## config.mk

```make
export PLATFORM = asap7
export DESIGN_NAME = des_key_scheduler_flat
export DESIGN_NICKNAME = d
export VERILOG_FILES = /design/src/rtl/des_key_scheduler_if.sv /design/src/rtl/des_key_scheduler.sv /design/src/flat_wrapper.sv
export SDC_FILE = /design/constraint.sdc
export NUM_CORES = 1
export LEC_CHECK = 0
export ABC_AREA = 1
export BUFFER_PORTS_ARGS = -buffer_cell BUFx2_ASAP7_75t_R
export CORE_MARGIN = 1
export CORE_UTILIZATION = 50
export CORNER = BC
export CTS_CLUSTER_DIAMETER = 15
export DETAILED_ROUTE_END_ITERATION = 16
export HOLD_SLACK_MARGIN = 12.0
export PLACE_DENSITY = 0.72
export SKIP_LAST_GASP = 1
export SYNTH_ARGS = -nofsm -noshare
export SYNTH_HDL_FRONTEND = slang
export SYNTH_SLANG_ARGS = --single-unit
```

## constraint.sdc

```tcl
# times in ps, capacitances in fF
create_clock -name clk -period 297 [get_ports clk]
set_clock_uncertainty 5 [all_clocks]
set_input_delay 59.4 -clock clk [delete_from_list [all_inputs] [get_ports clk]]
set_output_delay 59.4 -clock clk [all_outputs]
set_load 1 [all_outputs]
```

## src/rtl/des_key_scheduler_if.sv

```systemverilog
// Round-key stream from the DES key scheduler to the round engine.
// The scheduler drives the key fields; the consumer drives rk_ready.
interface des_key_scheduler_if #(
  parameter int IDX_W = 2
);
  logic             rk_valid;
  logic             rk_ready;
  logic [47:0]      rk_data;
  logic [3:0]       rk_round;
  logic [IDX_W-1:0] rk_key_idx;
  logic             rk_last;

  modport master (
    output rk_valid, rk_data, rk_round, rk_key_idx, rk_last,
    input  rk_ready
  );

  modport slave (
    input  rk_valid, rk_data, rk_round, rk_key_idx, rk_last,
    output rk_ready
  );
endinterface

```

## src/rtl/des_key_scheduler.sv

```systemverilog
// Streaming DES round-key scheduler: NUM_KEYS user keys, 16 round keys each,
// encrypt (K1..K16) or decrypt (K16..K1) order selected per key.
module des_key_scheduler #(
  parameter int NUM_KEYS = 3,
  parameter int IDX_W    = (NUM_KEYS > 1) ? $clog2(NUM_KEYS) : 1
) (
  input  logic                     clk,
  input  logic                     n_rst,
  input  logic                     start,
  input  logic [64*NUM_KEYS-1:0]   user_keys,
  input  logic [NUM_KEYS-1:0]      key_mode,
  output logic                     busy,
  output logic                     done,
  des_key_scheduler_if.master      rk
);

  localparam int PC1 [56] = '{
    57, 49, 41, 33, 25, 17,  9,  1, 58, 50, 42, 34, 26, 18,
    10,  2, 59, 51, 43, 35, 27, 19, 11,  3, 60, 52, 44, 36,
    63, 55, 47, 39, 31, 23, 15,  7, 62, 54, 46, 38, 30, 22,
    14,  6, 61, 53, 45, 37, 29, 21, 13,  5, 28, 20, 12,  4
  };

  localparam int PC2 [48] = '{
    14, 17, 11, 24,  1,  5,  3, 28, 15,  6, 21, 10,
    23, 19, 12,  4, 26,  8, 16,  7, 27, 20, 13,  2,
    41, 52, 31, 37, 47, 55, 30, 40, 51, 45, 33, 48,
    44, 49, 39, 56, 34, 53, 46, 42, 50, 36, 29, 32
  };

  // Bit n set where the DES shift schedule s[n] is 2 rather than 1.
  localparam logic [16:1] SHIFT2 = 16'b0111_1110_1111_1100;

  typedef enum logic [1:0] {IDLE, LOAD, STREAM} state_t;

  function automatic logic [55:0] pc1(input logic [63:0] k);
    logic [55:0] res;
    res = '0;
    for (int j = 0; j < 56; j++) res[55-j] = k[64-PC1[j]];
    return res;
  endfunction

  function automatic logic [47:0] pc2(input logic [55:0] cd);
    logic [47:0] res;
    res = '0;
    for (int j = 0; j < 48; j++) res[47-j] = cd[56-PC2[j]];
    return res;
  endfunction

  function automatic logic [27:0] rot28(input logic [27:0] x, input logic left,
                                        input logic two);
    logic [27:0] res;
    case ({left, two})
      2'b10:   res = {x[26:0], x[27]};
      2'b11:   res = {x[25:0], x[27:26]};
      2'b00:   res = {x[0], x[27:1]};
      default: res = {x[1:0], x[27:2]};
    endcase
    return res;
  endfunction

  state_t                    state;
  logic [NUM_KEYS-1:0][55:0] keys_q;
  logic [NUM_KEYS-1:0]       mode_q;
  logic [IDX_W-1:0]          key_idx;
  logic [3:0]                round;
  logic [55:0]               cd;

  // Only the 56 PC-1 bits of each key are kept; parity never enters the state.
  for (genvar g = 0; g < NUM_KEYS; g++) begin : g_key
    always_ff @(posedge clk or negedge n_rst) begin
      if (!n_rst) begin
        keys_q[g] <= '0;
        mode_q[g] <= 1'b0;
      end else if (state == IDLE && start) begin
        keys_q[g] <= pc1(user_keys[64*g +: 64]);
        mode_q[g] <= key_mode[g];
      end
    end
  end

  logic [55:0] load_cd;
  logic        cur_enc;
  logic        cur_two;
  logic        last_key;
  logic [4:0]  enc_sidx;
  logic [4:0]  dec_sidx;

  always_comb begin
    load_cd  = keys_q[key_idx];
    cur_enc  = mode_q[key_idx];
    last_key = (key_idx == IDX_W'(NUM_KEYS - 1));
    enc_sidx = {1'b0, round} + 5'd2;
    dec_sidx = 5'd16 - {1'b0, round};
    cur_two  = cur_enc ? SHIFT2[enc_sidx] : SHIFT2[dec_sidx];
  end

  always_ff @(posedge clk or negedge n_rst) begin
    if (!n_rst) begin
      state   <= IDLE;
      key_idx <= '0;
      round   <= '0;
      cd      <= '0;
      done    <= 1'b0;
    end else begin
      done <= 1'b0;
      case (state)
        IDLE: begin
          if (start) begin
            key_idx <= '0;
            round   <= '0;
            state   <= LOAD;
          end
        end
        LOAD: begin
          // C0D0 doubles as C16D16, so decrypt starts straight from PC-1.
          cd    <= cur_enc ? {rot28(load_cd[55:28], 1'b1, 1'b0),
                              rot28(load_cd[27:0],  1'b1, 1'b0)}
                           : load_cd;
          round <= '0;
          state <= STREAM;
        end
        STREAM: begin
          if (rk.rk_ready) begin
            if (round != 4'd15) begin
              round <= round + 4'd1;
              cd    <= {rot28(cd[55:28], cur_enc, cur_two),
                        rot28(cd[27:0],  cur_enc, cur_two)};
            end else if (last_key) begin
              done    <= 1'b1;
              key_idx <= '0;
              round   <= '0;
              state   <= IDLE;
            end else begin
              key_idx <= key_idx + IDX_W'(1);
              round   <= '0;
              state   <= LOAD;
            end
          end
        end
        default: state <= IDLE;
      endcase
    end
  end

  always_comb begin
    busy          = (state != IDLE);
    rk.rk_valid   = (state == STREAM);
    rk.rk_data    = (state == STREAM) ? pc2(cd) : '0;
    rk.rk_round   = round;
    rk.rk_key_idx = key_idx;
    rk.rk_last    = (state == STREAM) && (round == 4'd15) && last_key;
  end

endmodule

```

## src/flat_wrapper.sv

```systemverilog
// flat-port wrapper written by rule: the top's interface ports become plain ports
module des_key_scheduler_flat 
#(
  parameter int NUM_KEYS = 3,
  parameter int IDX_W    = (NUM_KEYS > 1) ? $clog2(NUM_KEYS) : 1
)
  (clk, n_rst, start, user_keys, key_mode, busy, done, rk_rk_valid, rk_rk_data, rk_rk_round, rk_rk_key_idx, rk_rk_last, rk_rk_ready);
  des_key_scheduler_if #(.IDX_W(IDX_W)) rk_i ();
  input  logic clk;
  input  logic n_rst;
  input  logic start;
  input  logic [64*NUM_KEYS-1:0] user_keys;
  input  logic [NUM_KEYS-1:0] key_mode;
  output logic busy;
  output logic done;
  output wire logic [$bits(rk_i.rk_valid)-1:0] rk_rk_valid;
  output wire logic [$bits(rk_i.rk_data)-1:0] rk_rk_data;
  output wire logic [$bits(rk_i.rk_round)-1:0] rk_rk_round;
  output wire logic [$bits(rk_i.rk_key_idx)-1:0] rk_rk_key_idx;
  output wire logic [$bits(rk_i.rk_last)-1:0] rk_rk_last;
  input wire logic [$bits(rk_i.rk_ready)-1:0] rk_rk_ready;
  assign rk_rk_valid = rk_i.rk_valid;
  assign rk_rk_data = rk_i.rk_data;
  assign rk_rk_round = rk_i.rk_round;
  assign rk_rk_key_idx = rk_i.rk_key_idx;
  assign rk_rk_last = rk_i.rk_last;
  assign rk_i.rk_ready = rk_rk_ready;
  des_key_scheduler #(.NUM_KEYS(NUM_KEYS), .IDX_W(IDX_W)) u_core (.clk(clk), .n_rst(n_rst), .start(start), .user_keys(user_keys), .key_mode(key_mode), .busy(busy), .done(done), .rk(rk_i));
endmodule
```

==> results of run 1 <==
worst max-delay path, stage by stage (launching register included):
cell	delay, ps
DFFASRHQNx1	60
INVx1	19
BUFx5	44
BUFx2	26
where the power goes:
| group | total, W | switching, W | internal (W) | leakage [nW] |
|---|---|---|---|---|
| registers | 0.00262 | 0.000501 | 0.00212 | 28.6 |
| clock network | 0.000904 | 0.000428 | 0.000476 | 5.13 |
| logic | 0.00650 | 0.00385 | 0.00265 | 111 |
synth_stat cells:
library cell and n:
AND2x2 59, AND3x1 54, AND4x1 1, AO21x1 69, AOI21x1 38, BUFx2 101
BUFx3 35, BUFx4 1, BUFx4f 4, BUFx6f 4, DFFASRHQNx1 236, INVx1 72
INVx2 2, INVx3 1, NAND2x1 289, NAND2x2 2, NAND3x1 79, NOR2x1 139
NOR2x2 1, NOR3x1 42, OA21x2 184, OA22x2 56, OAI21x1 212, OR5x1 1
TIEHIx1 1
per-stage QoR:
step           util (%)  worst slack [ps]  cells
2_1_floorplan         -             77.35   1918
3_3_place_gp      56.89             42.61   2219
3_5_place_dp      56.89             39.97   2219
4_1_cts           60.78             3.113   2414
5_1_grt           61.13             1.992   2436
6_report          61.13             8.767   2436
metal layers:
layer / vias up / part of all wire [%] / global-route usage (%)
M1: 6569 / - / -
M2: 9783 / 39 / 31.75
M3: 1189 / 46 / 22.45
M4: 147 / 12 / 2.496
M5: 0 / 2.9 / 2.227
M6: 0 / 0 / 0
M7: - / 0 / 0
timing repair:
action	CTS	global route
hold buffers	173	22
endpoints found under the setup margin	40	1
setup buffers	0	0
gates resized for setup	3	1
hold endpoints to repair	210	22
cloned	0	0
logic make-up after synthesis:
logic type	count (synthesis)	share of synthesized area (%)
other cells	1	0.01870
flops	236	38.24
buf+inv	220	6.375
compound gates	559	26.56
simple gates	667	28.80
registers in the layout, summed over array words and instances, names as in the netlist:
| name | count |
|---|---|
| u_core.cd | 56 |
| u_core.done | 1 |
| u_core.keys_q | 168 |
| u_core.mode_q | 3 |
| u_core.rk.rk_key_idx | 2 |
| u_core.rk.rk_round | 4 |
| u_core.state | 2 |
final cells by class:
cell class	instances	area [um2]	share of cell area [%]
inverter	75	3.368	1.196
tie	236	10.32	3.665
tap	158	4.607	1.636
clock buffer	19	5.030	1.786
clock inverter	3	0.2479	0.08800
multi-input combinational	1226	129.7	46.03
timing repair buffer	483	38.96	13.83
sequential	236	89.46	31.76
worst paths after layout:
check,start,endpoint,slack [ps],cells after the start
min in group asynchronous,n_rst,u_core.cd[6],22,3
min,user_keys[142],u_core.keys_q[158],13,3
min reg2reg,u_core.rk.rk_round[2],u_core.rk.rk_round[2],40,1
max,u_core.rk.rk_key_idx[1],rk_rk_key_idx[1],9,3
max in group asynchronous,n_rst,u_core.keys_q[74],178,4
max reg2reg,u_core.state[1],u_core.keys_q[119],16,5
==> results_dict.tcl, run 1 <==
set metrics [dict create \
    first_pass_iters 4 \
    p_leak_nw 144.6 \
    drive_gt1_share_pct 35.78 \
    placement_rows 79 \
    slew_violations 0 \
    m4_length_um 666 \
    io_pins 257 \
    synthTopCellsByArea "DFFASRHQNx1, NAND2x1, OAI21x1" \
    clock.fmax_mhz 3469 \
    m3_length_um 2577 \
    antennaDiodeCount 0 \
    hpwlAfterDp_um 3945 \
    synth-seq-cells 236 \
    dieArea_um2 558.4 \
    grt_pass1_vias 16114 \
    vdd_ir_drop_max_uv 14840 \
    synth.largest_area_cell "DFFASRHQNx1" \
    area_growth_pct 20.39 \
    fp.dieH_um 23.63 \
    crit_type "flop to primary output" \
    post-route-min-period_ps 288.2 \
    yosysSeqAreaShare_pct 38.24 \
    core_um2 460.7 \
    power_w 0.01002 \
    fill_cells 2335 \
    cts_tree "built" \
    path_max_fanout 58 \
    grt.overflow.total 0 \
    final_common_cell "BUFx2" \
    grt_max_degree 88 \
    slew_headroom_pct 48.38 \
    num_vias 17688 \
    maxCapViolCount 0 \
    rsz0062_at_grt "no" \
    port-buffer-count 232 \
    fin_tns_setup_ps 0 \
    crit_path_end_kind "primary output" \
    syn_area_um2 234.0 \
    vias_per_cell 7.261 \
    wl_m2_um 2208 \
    synth_cells 1683 \
    avgSynthCellArea_um2 0.1390 \
    ctsLongestPathBuffers 3 \
    p_per_area_nw_per_um2 35580 \
    synth_top_area_share_pct 38.24 \
    htreeDepth 1 \
    setup_viol 0 \
    period_share_pct 97.05 \
    hold_slack_ps 12.60 \
    clk_latency_ps 64 \
    start_util_pct 50.78 \
    ctsRootBufferMaster "BUFx8" \
    grt_pass1_wl_um 8660 \
    track_usage_pct 11.96 \
    fp.dieW_um 23.63 \
    critical_path.startpoint_type "flop" \
    final_net_count 2471 \
    design_area_um2 281.7 \
    wl_per_cell_um 2.305 \
    synth_warnings 1 \
    drtAntennaViolNets 0 \
    remaining_drc_errors 0 \
    tightest_slew_ps 165.2 \
    place_area_um2 262.1 \
    clk_pin_slew_ps 21 \
    ys_types 25 \
    cp.required_ps 233 \
    arrival_ps 224 \
    gp_congestion 0.5767 \
    status "finished, final reports clean" \
    clock-sinks 236 \
    finalWirelength_um 5616 \
    layout_common_cells "BUFx2, NAND2x1, DFFASRHQNx1, TIEHIx1, OAI21x1" \
    min_path_type "input port to flop" \
    hold_viol 0 \
    drtIter0Drc 374 \
    cts_inserted_buffers 14 \
]
Power figures use the tool's default switching activity.
==> run 2, diff against run 1 <==
--- a/config.mk
+++ b/config.mk
@@ -5,7 +5,6 @@
 export SDC_FILE = /design/constraint.sdc
 export NUM_CORES = 1
 export LEC_CHECK = 0
-export ABC_AREA = 1
 export BUFFER_PORTS_ARGS = -buffer_cell BUFx2_ASAP7_75t_R
 export CORE_MARGIN = 1
 export CORE_UTILIZATION = 50
@@ -13,8 +12,9 @@
 export CTS_CLUSTER_DIAMETER = 15
 export DETAILED_ROUTE_END_ITERATION = 16
 export HOLD_SLACK_MARGIN = 12.0
-export PLACE_DENSITY = 0.72
+export PLACE_DENSITY = 0.8
 export SKIP_LAST_GASP = 1
+export SLEW_MARGIN = 10
 export SYNTH_ARGS = -nofsm -noshare
 export SYNTH_HDL_FRONTEND = slang
 export SYNTH_SLANG_ARGS = --single-unit
==> run 2 against run 1 <==
Critical path depth up 1. Utilization up 4.2 points. Global-route usage up 2.1 points. Synthesized cell count down 4.1%. Synthesized area down 7.6%. Via count up 8.9%. Worst hold slack better by 1.9 ps. Clock-buffer cell count up 27. Non-clock buffer count up 178. Total power up 1.7%. Maximum frequency up 0.31%. First-iteration DRC count up 81%.
==> results_dict.tcl, run 2 <==
set metrics [dict create \
    cpPeakStageDelay_ps 43 \
    fp.dieH_um 22.79 \
    synth_cells 1614 \
    maxCapViolCount 0 \
    area_growth_pct 28.53 \
    wl_per_cell_um 2.503 \
    cts_inserted_buffers 28 \
    synth_warnings 1 \
    fin_tns_setup_ps 0 \
    rsz0062_at_grt "no" \
    period_share_pct 96.75 \
    synth_xor_area_share_pct 0 \
    utilization_pct 65.31 \
    post-route-min-period_ps 287.3 \
    dp_cells 2130 \
    critical_path.startpoint_type "flop" \
    yosys.area_share.simple_pct 21.66 \
    fp.dieW_um 22.79 \
    cts_tree "built" \
    syn_area_um2 216.2 \
    ctsLongestPathBuffers 3 \
    placement_rows 76 \
    status "finished, final reports clean" \
    clock.fmax_mhz 3480 \
    p_per_area_nw_per_um2 36670 \
    power.switching_w 0.004241 \
    final_common_cell "BUFx2" \
    clockPowerShare_pct 11.6 \
    vdd_ir_drop_max_uv 16200 \
    tightest_slew_ps 141.9 \
    layout_common_cells "BUFx2, AO21x1, DFFASRHQNx1, TIEHIx1, NOR2x1" \
    arrival_ps 223 \
    hold_slack_ps 14.45 \
    cp-startpoint "u_core.state[1]" \
    synth_top_area_share_pct 41.38 \
    switching_share_pct 41.62 \
    clk_latency_ps 77 \
    worst_path_max_delay_cell "DFFASRHQNx1" \
    pwr-share-seq_pct 26.0 \
    min_path_type "input port to flop" \
    clk_pin_slew_ps 14 \
    drtIter0Drc 676 \
    reg2reg_from "u_core.rk.rk_key_idx[0]" \
    avgSynthCellArea_um2 0.1339 \
    grt_max_degree 61 \
    synth.largest_area_cell "DFFASRHQNx1" \
    regMostFlops "u_core.keys_q" \
    path_cells "INVx1 > BUFx4f > AND3x1 > BUFx2" \
    synth_common_cells "AO21x1, DFFASRHQNx1, NOR2x1" \
    drive_gt1_share_pct 43.16 \
    layoutNonFillerInstCount 2557 \
    ctsRootBufferMaster "BUFx4" \
    grt_pass1_wl_um 9324 \
    num_vias 19266 \
    yosysSeqAreaShare_pct 41.38 \
    cp.required_ps 233 \
    grt_pass1_vias 17098 \
    wl_m2_um 1995 \
    synth-seq-cells 236 \
    core_um2 425.5 \
    setup_viol 0 \
    yosysMostFrequentCell "AO21x1" \
    clock-sinks 236 \
    crit_type "flop to primary output" \
    first_pass_iters 6 \
    dieArea_um2 519.5 \
    largest_reg_flops 168 \
    m4_length_um 1053 \
    hold_viol 0 \
    r2r.worst_path.cells 8 \
    slew_violations 0 \
    gp_congestion 0.5782 \
    antennaDiodeCount 0 \
    start_util_pct 50.81 \
    synthTopCellsByArea "DFFASRHQNx1, AO21x1, NOR2x1" \
    synth_compound_area_share_pct 29.11 \
    async_reset_ff_share_pct 100.0 \
    combPwrFrac_pct 62.4 \
    slew_headroom_pct 55.65 \
    p_leak_nw 138.9 \
    grt.overflow.total 0 \
    drtAntennaViolNets 0 \
    port-buffer-count 232 \
    p_int_w 0.005949 \
    synth_flop_cell "DFFASRHQNx1" \
    htreeDepth 1 \
    reg2reg_slack_ps 18 \
    hpwlAfterDp_um 4084 \
    crit_path_end_kind "primary output" \
    path_max_fanout 34 \
    reg2reg_to "u_core.cd[35]" \
    endpoint "rk_rk_data[2]" \
    vias_per_cell 7.535 \
    remaining_drc_errors 0 \
    m3_length_um 3176 \
    synth_fa_ha_area_share_pct 0 \
    io_pins 257 \
    track_usage_pct 14.05 \
    ys_types 36 \
    finalWirelength_um 6399 \
    synth_comb_area_leader "compound AO/OA/AOI/OAI gates" \
    final_net_count 2582 \
]
[run 2: cell types whose count changed in the layout (fill, tap and decap cells not counted), sizes merged, moves of 50 or more]
cell	delta
AO21	+200
BUF	+205
NAND2	-190
NAND3	-78
NOR2	+56
OA21	-121
OA211	+108
OA22	-50
OAI21	-156
OR2	+52
[run 2: cell type report]
| class | count | area, um2 |
|---|---|---|
| fill | 1957 | 147.6 |
| multi-input combinational | 1113 | 110.0 |
| sequential | 236 | 89.46 |
| timing repair buffer | 661 | 50.51 |
| tie | 236 | 10.32 |
| clock buffer | 46 | 7.975 |
| inverter | 107 | 4.709 |
| tap | 152 | 4.432 |
| clock inverter | 6 | 0.4666 |
[run 2: metal layers]
metal	up-vias	part of all wire [%]	GRT usage [%]
M1	6838	-	-
M2	10247	31	33.39
M3	1979	50	28.31
M4	200	16	4.771
M5	2	2.7	2.422
M6	0	0	0
M7	-	0	0
[run 2: cells by family after synthesis]
| logic type | after synthesis |
|---|---|
| AO/OA/AOI/OAI | 583 |
| buffers and inverters | 264 |
| flip-flops | 236 |
| other | 1 |
| AND/OR/NAND/NOR | 530 |
[run 2: worst min-delay path by stage]
stage,depth (start not counted),start,end,slack [ps]
2_1_floorplan,0,n_rst,u_core.cd[0],37
3_3_place_gp,2,u_core.keys_q[104],u_core.keys_q[104],42
3_5_place_dp,2,u_core.keys_q[76],u_core.keys_q[76],42
4_1_cts,4,user_keys[39],u_core.keys_q[51],12
5_1_grt,4,user_keys[158],u_core.keys_q[156],11
6_report,4,user_keys[158],u_core.keys_q[156],14
[run 2: repair_timing]
item	in CTS	in global routing
gates cloned	0	0
gates resized for setup	1	3
setup endpoints to repair	37	27
pin swaps	0	1
hold endpoints to repair	209	33
hold buffers	335	30
setup buffers	1	9
[run 2: stage by stage]
step | instance area, um2 | total power, W | setup slack [ps]
floorplan | 226.5 | 0.007853 | 63.61
CTS | 274.8 | 0.009991 | 2.428
detailed placement | 241.8 | 0.008653 | 30.71
global route | 277.9 | 0.01045 | 1.273
global placement | 241.8 | 0.008578 | 33.38
finish | 277.9 | 0.01019 | 9.651
[run 2: power groups by stage]
stage          Combinational [W]  Clock, W  Sequential, W
2_1_floorplan            0.00535         0        0.00250
3_3_place_gp             0.00593         0        0.00265
3_5_place_dp             0.00599         0        0.00266
4_1_cts                  0.00618   0.00117        0.00264
5_1_grt                  0.00656   0.00122        0.00267
6_report                 0.00636   0.00118        0.00265
[run 2: worst max-delay path: cells and delay by family (launching register included)]
kind / cells / cell delay (ps)
and+or+nand+nor: 1 / 26
buffers and inverters: 3 / 65
DFF: 1 / 43
==> run 3, diff against run 2 <==
--- a/config.mk
+++ b/config.mk
@@ -13,6 +13,7 @@
 export DETAILED_ROUTE_END_ITERATION = 16
 export HOLD_SLACK_MARGIN = 12.0
 export PLACE_DENSITY = 0.8
+export SETUP_SLACK_MARGIN = 20.0
 export SKIP_LAST_GASP = 1
 export SLEW_MARGIN = 10
 export SYNTH_ARGS = -nofsm -noshare
==> run 3 against run 2 <==
Total power increased by 1.1%. Register-to-register slack about the same. Maximum frequency up 2.5%. Combinational power rose by 2%. Critical path depth rose by 5. Utilization rose by 0.38 points. Die area is the same. Critical endpoint is now u_core.cd[34]. Largest power group unchanged.
==> results_dict.tcl, run 3 (synthesis gave the netlist of run 2 again) <==
set metrics [dict create \
    utilization_pct 65.68 \
    tightest_slew_ps 139.2 \
    first_pass_iters 4 \
    fill_cells 1931 \
    ctsLongestPathBuffers 3 \
    clock.fmax_mhz 3567 \
    r2r.worst_path.cells 9 \
    p_leak_nw 140.7 \
    switching_share_pct 41.52 \
    layout_setup_ws_ps 16.68 \
    holdPathStages 4 \
    largest_reg_flops 168 \
    remaining_drc_errors 0 \
    core_um2 425.5 \
    grt_pass1_wl_um 9350 \
    fin_tns_setup_ps 0 \
    grt_max_degree 61 \
    m3_length_um 3203 \
    crit_path_end_kind "flop" \
    period_share_pct 94.38 \
    port-buffer-count 232 \
    io_pins 257 \
    num_vias 19370 \
    final_net_count 2588 \
    regMostFlops "u_core.keys_q" \
    vdd_ir_drop_max_uv 16670 \
    cpPeakStageDelay_ps 48 \
    arrival_ps 333 \
    drtAntennaViolNets 0 \
    clk_pin_slew_ps 14 \
    reg2reg_to "u_core.cd[34]" \
    p_per_area_nw_per_um2 36860 \
    layout_common_cells "BUFx2, AO21x1, DFFASRHQNx1, TIEHIx1, NOR2x1" \
    clk_latency_ps 77 \
    worst_hold_startpoint "user_keys[158]" \
    power.switching_w 0.004277 \
    cp.required_ps 350 \
    hold_viol 0 \
    hpwlAfterDp_um 4084 \
    dieArea_um2 519.5 \
    wl_m2_um 2007 \
    crit_type "flop to flop" \
    drive_gt1_share_pct 43.55 \
    slew_violations 0 \
    hold_path_end "u_core.keys_q[156]" \
    worst_path_most_repeated_cell "BUFx3" \
    drtIter0Drc 668 \
    power_w 0.01030 \
    fp.dieH_um 22.79 \
    place_area_um2 241.8 \
    worst_path_max_delay_cell "DFFASRHQNx1" \
    p_int_w 0.006024 \
    combPwrFrac_pct 62.8 \
    fp.dieW_um 22.79 \
    finalWirelength_um 6459 \
    post-route-min-period_ps 280.3 \
    clock-sinks 236 \
    grt_pass1_vias 17165 \
    slew_headroom_pct 56.50 \
    cts_tree "built" \
    reg2reg_from "u_core.rk.rk_key_idx[0]" \
    design_area_um2 279.5 \
    placement_rows 76 \
    setup_viol 0 \
    maxCapViolCount 0 \
    gp_congestion 0.5782 \
    dp_slack_ps 30.71 \
    vias_per_cell 7.558 \
    reg2reg_slack_ps 17 \
    track_usage_pct 14.10 \
    pwr-share-seq_pct 25.7 \
    path_cells "BUFx3 > BUFx6f > AND2x2 > AO211x2 > BUFx3 > AND3x2 > AO21x1 > AO221x1 > OA211x2" \
    clockPowerShare_pct 11.5 \
    min_path_type "input port to flop" \
    start_util_pct 50.81 \
    final_common_cell "BUFx2" \
    ctsRootBufferMaster "BUFx4" \
    wl_per_cell_um 2.520 \
    grt.overflow.total 0 \
    path_max_fanout 17 \
    status "finished, final reports clean" \
    antennaDiodeCount 0 \
    cts_inserted_buffers 28 \
    m4_length_um 1064 \
    htreeDepth 1 \
    area_growth_pct 29.28 \
    rsz0062_at_grt "yes" \
    critical_path.startpoint_type "flop" \
]
-- run 3: changes by cell type in the layout (fill, tap and decap cells not counted), moves of 3 or more --
cell / change
BUFx2: -10
NOR2x2: +4
BUFx3: +10
NOR2x1: -4
BUFx10: +3
-- run 3: through the flow --
step                      hold WS (ps)  instances
after floorplan                  37.50       1849
after global placement           42.46       2130
after detailed placement         42.46       2130
after CTS                        12.01       2528
after global routing             11.36       2563
final                            14.95       2563
-- run 3: worst max-delay path by stage --
stage                                  from              to  slack [ps]  depth (start not counted)
finish              u_core.rk.rk_key_idx[0]   u_core.cd[34]          17                          9
global route                u_core.state[1]  rk_rk_data[29]          15                          5
CTS                         u_core.state[0]  rk_rk_data[29]          16                          4
detailed placement    u_core.rk.rk_round[0]   u_core.cd[47]          31                          7
global placement      u_core.rk.rk_round[0]   u_core.cd[48]          33                          7
floorplan             u_core.rk.rk_round[0]   u_core.cd[38]          64                          9
-- run 3: power groups by stage --
stage	Sequential [W]	Combinational (W)	Clock, W
finish	0.00265	0.00647	0.00118
global route	0.00267	0.00668	0.00122
CTS	0.00262	0.00626	0.00117
detailed placement	0.00266	0.00599	0
global placement	0.00265	0.00593	0
floorplan	0.00250	0.00535	0
-- run 3: routing by layer --
metal,GRT usage [%],share of wire (%)
M5,2.437,2.8
M7,0,0
M3,28.45,50
M6,0,0
M2,33.52,31
M4,4.688,16
-- run 3: area by class of cell --
type	count	area, um2	area share (%)
Clock buffer	46	7.975	2.854
Clock inverter	6	0.4666	0.1669
Inverter	107	4.739	1.695
Multi-Input combinational cell	1113	110.2	39.44
Sequential cell	236	89.46	32.01
Tap cell	152	4.432	1.586
Tie cell	236	10.32	3.693
Timing Repair Buffer	667	51.85	18.55
-- run 3: worst max-delay path, delay by kind of cell, from the launching register on --
kind | cells | cell delay, ps
buf+inv | 3 | 52
compound gates | 4 | 86
flops | 1 | 48
simple gates | 2 | 60
-- run 3: what timing repair did --
item / CTS / global route
setup buffers: 10 / 3
pin swaps: 1 / 21
cloned: 1 / 2
endpoints found under the setup margin: 50 / 55
hold buffers: 335 / 30
resized for setup: 19 / 17
hold endpoints to repair: 209 / 33
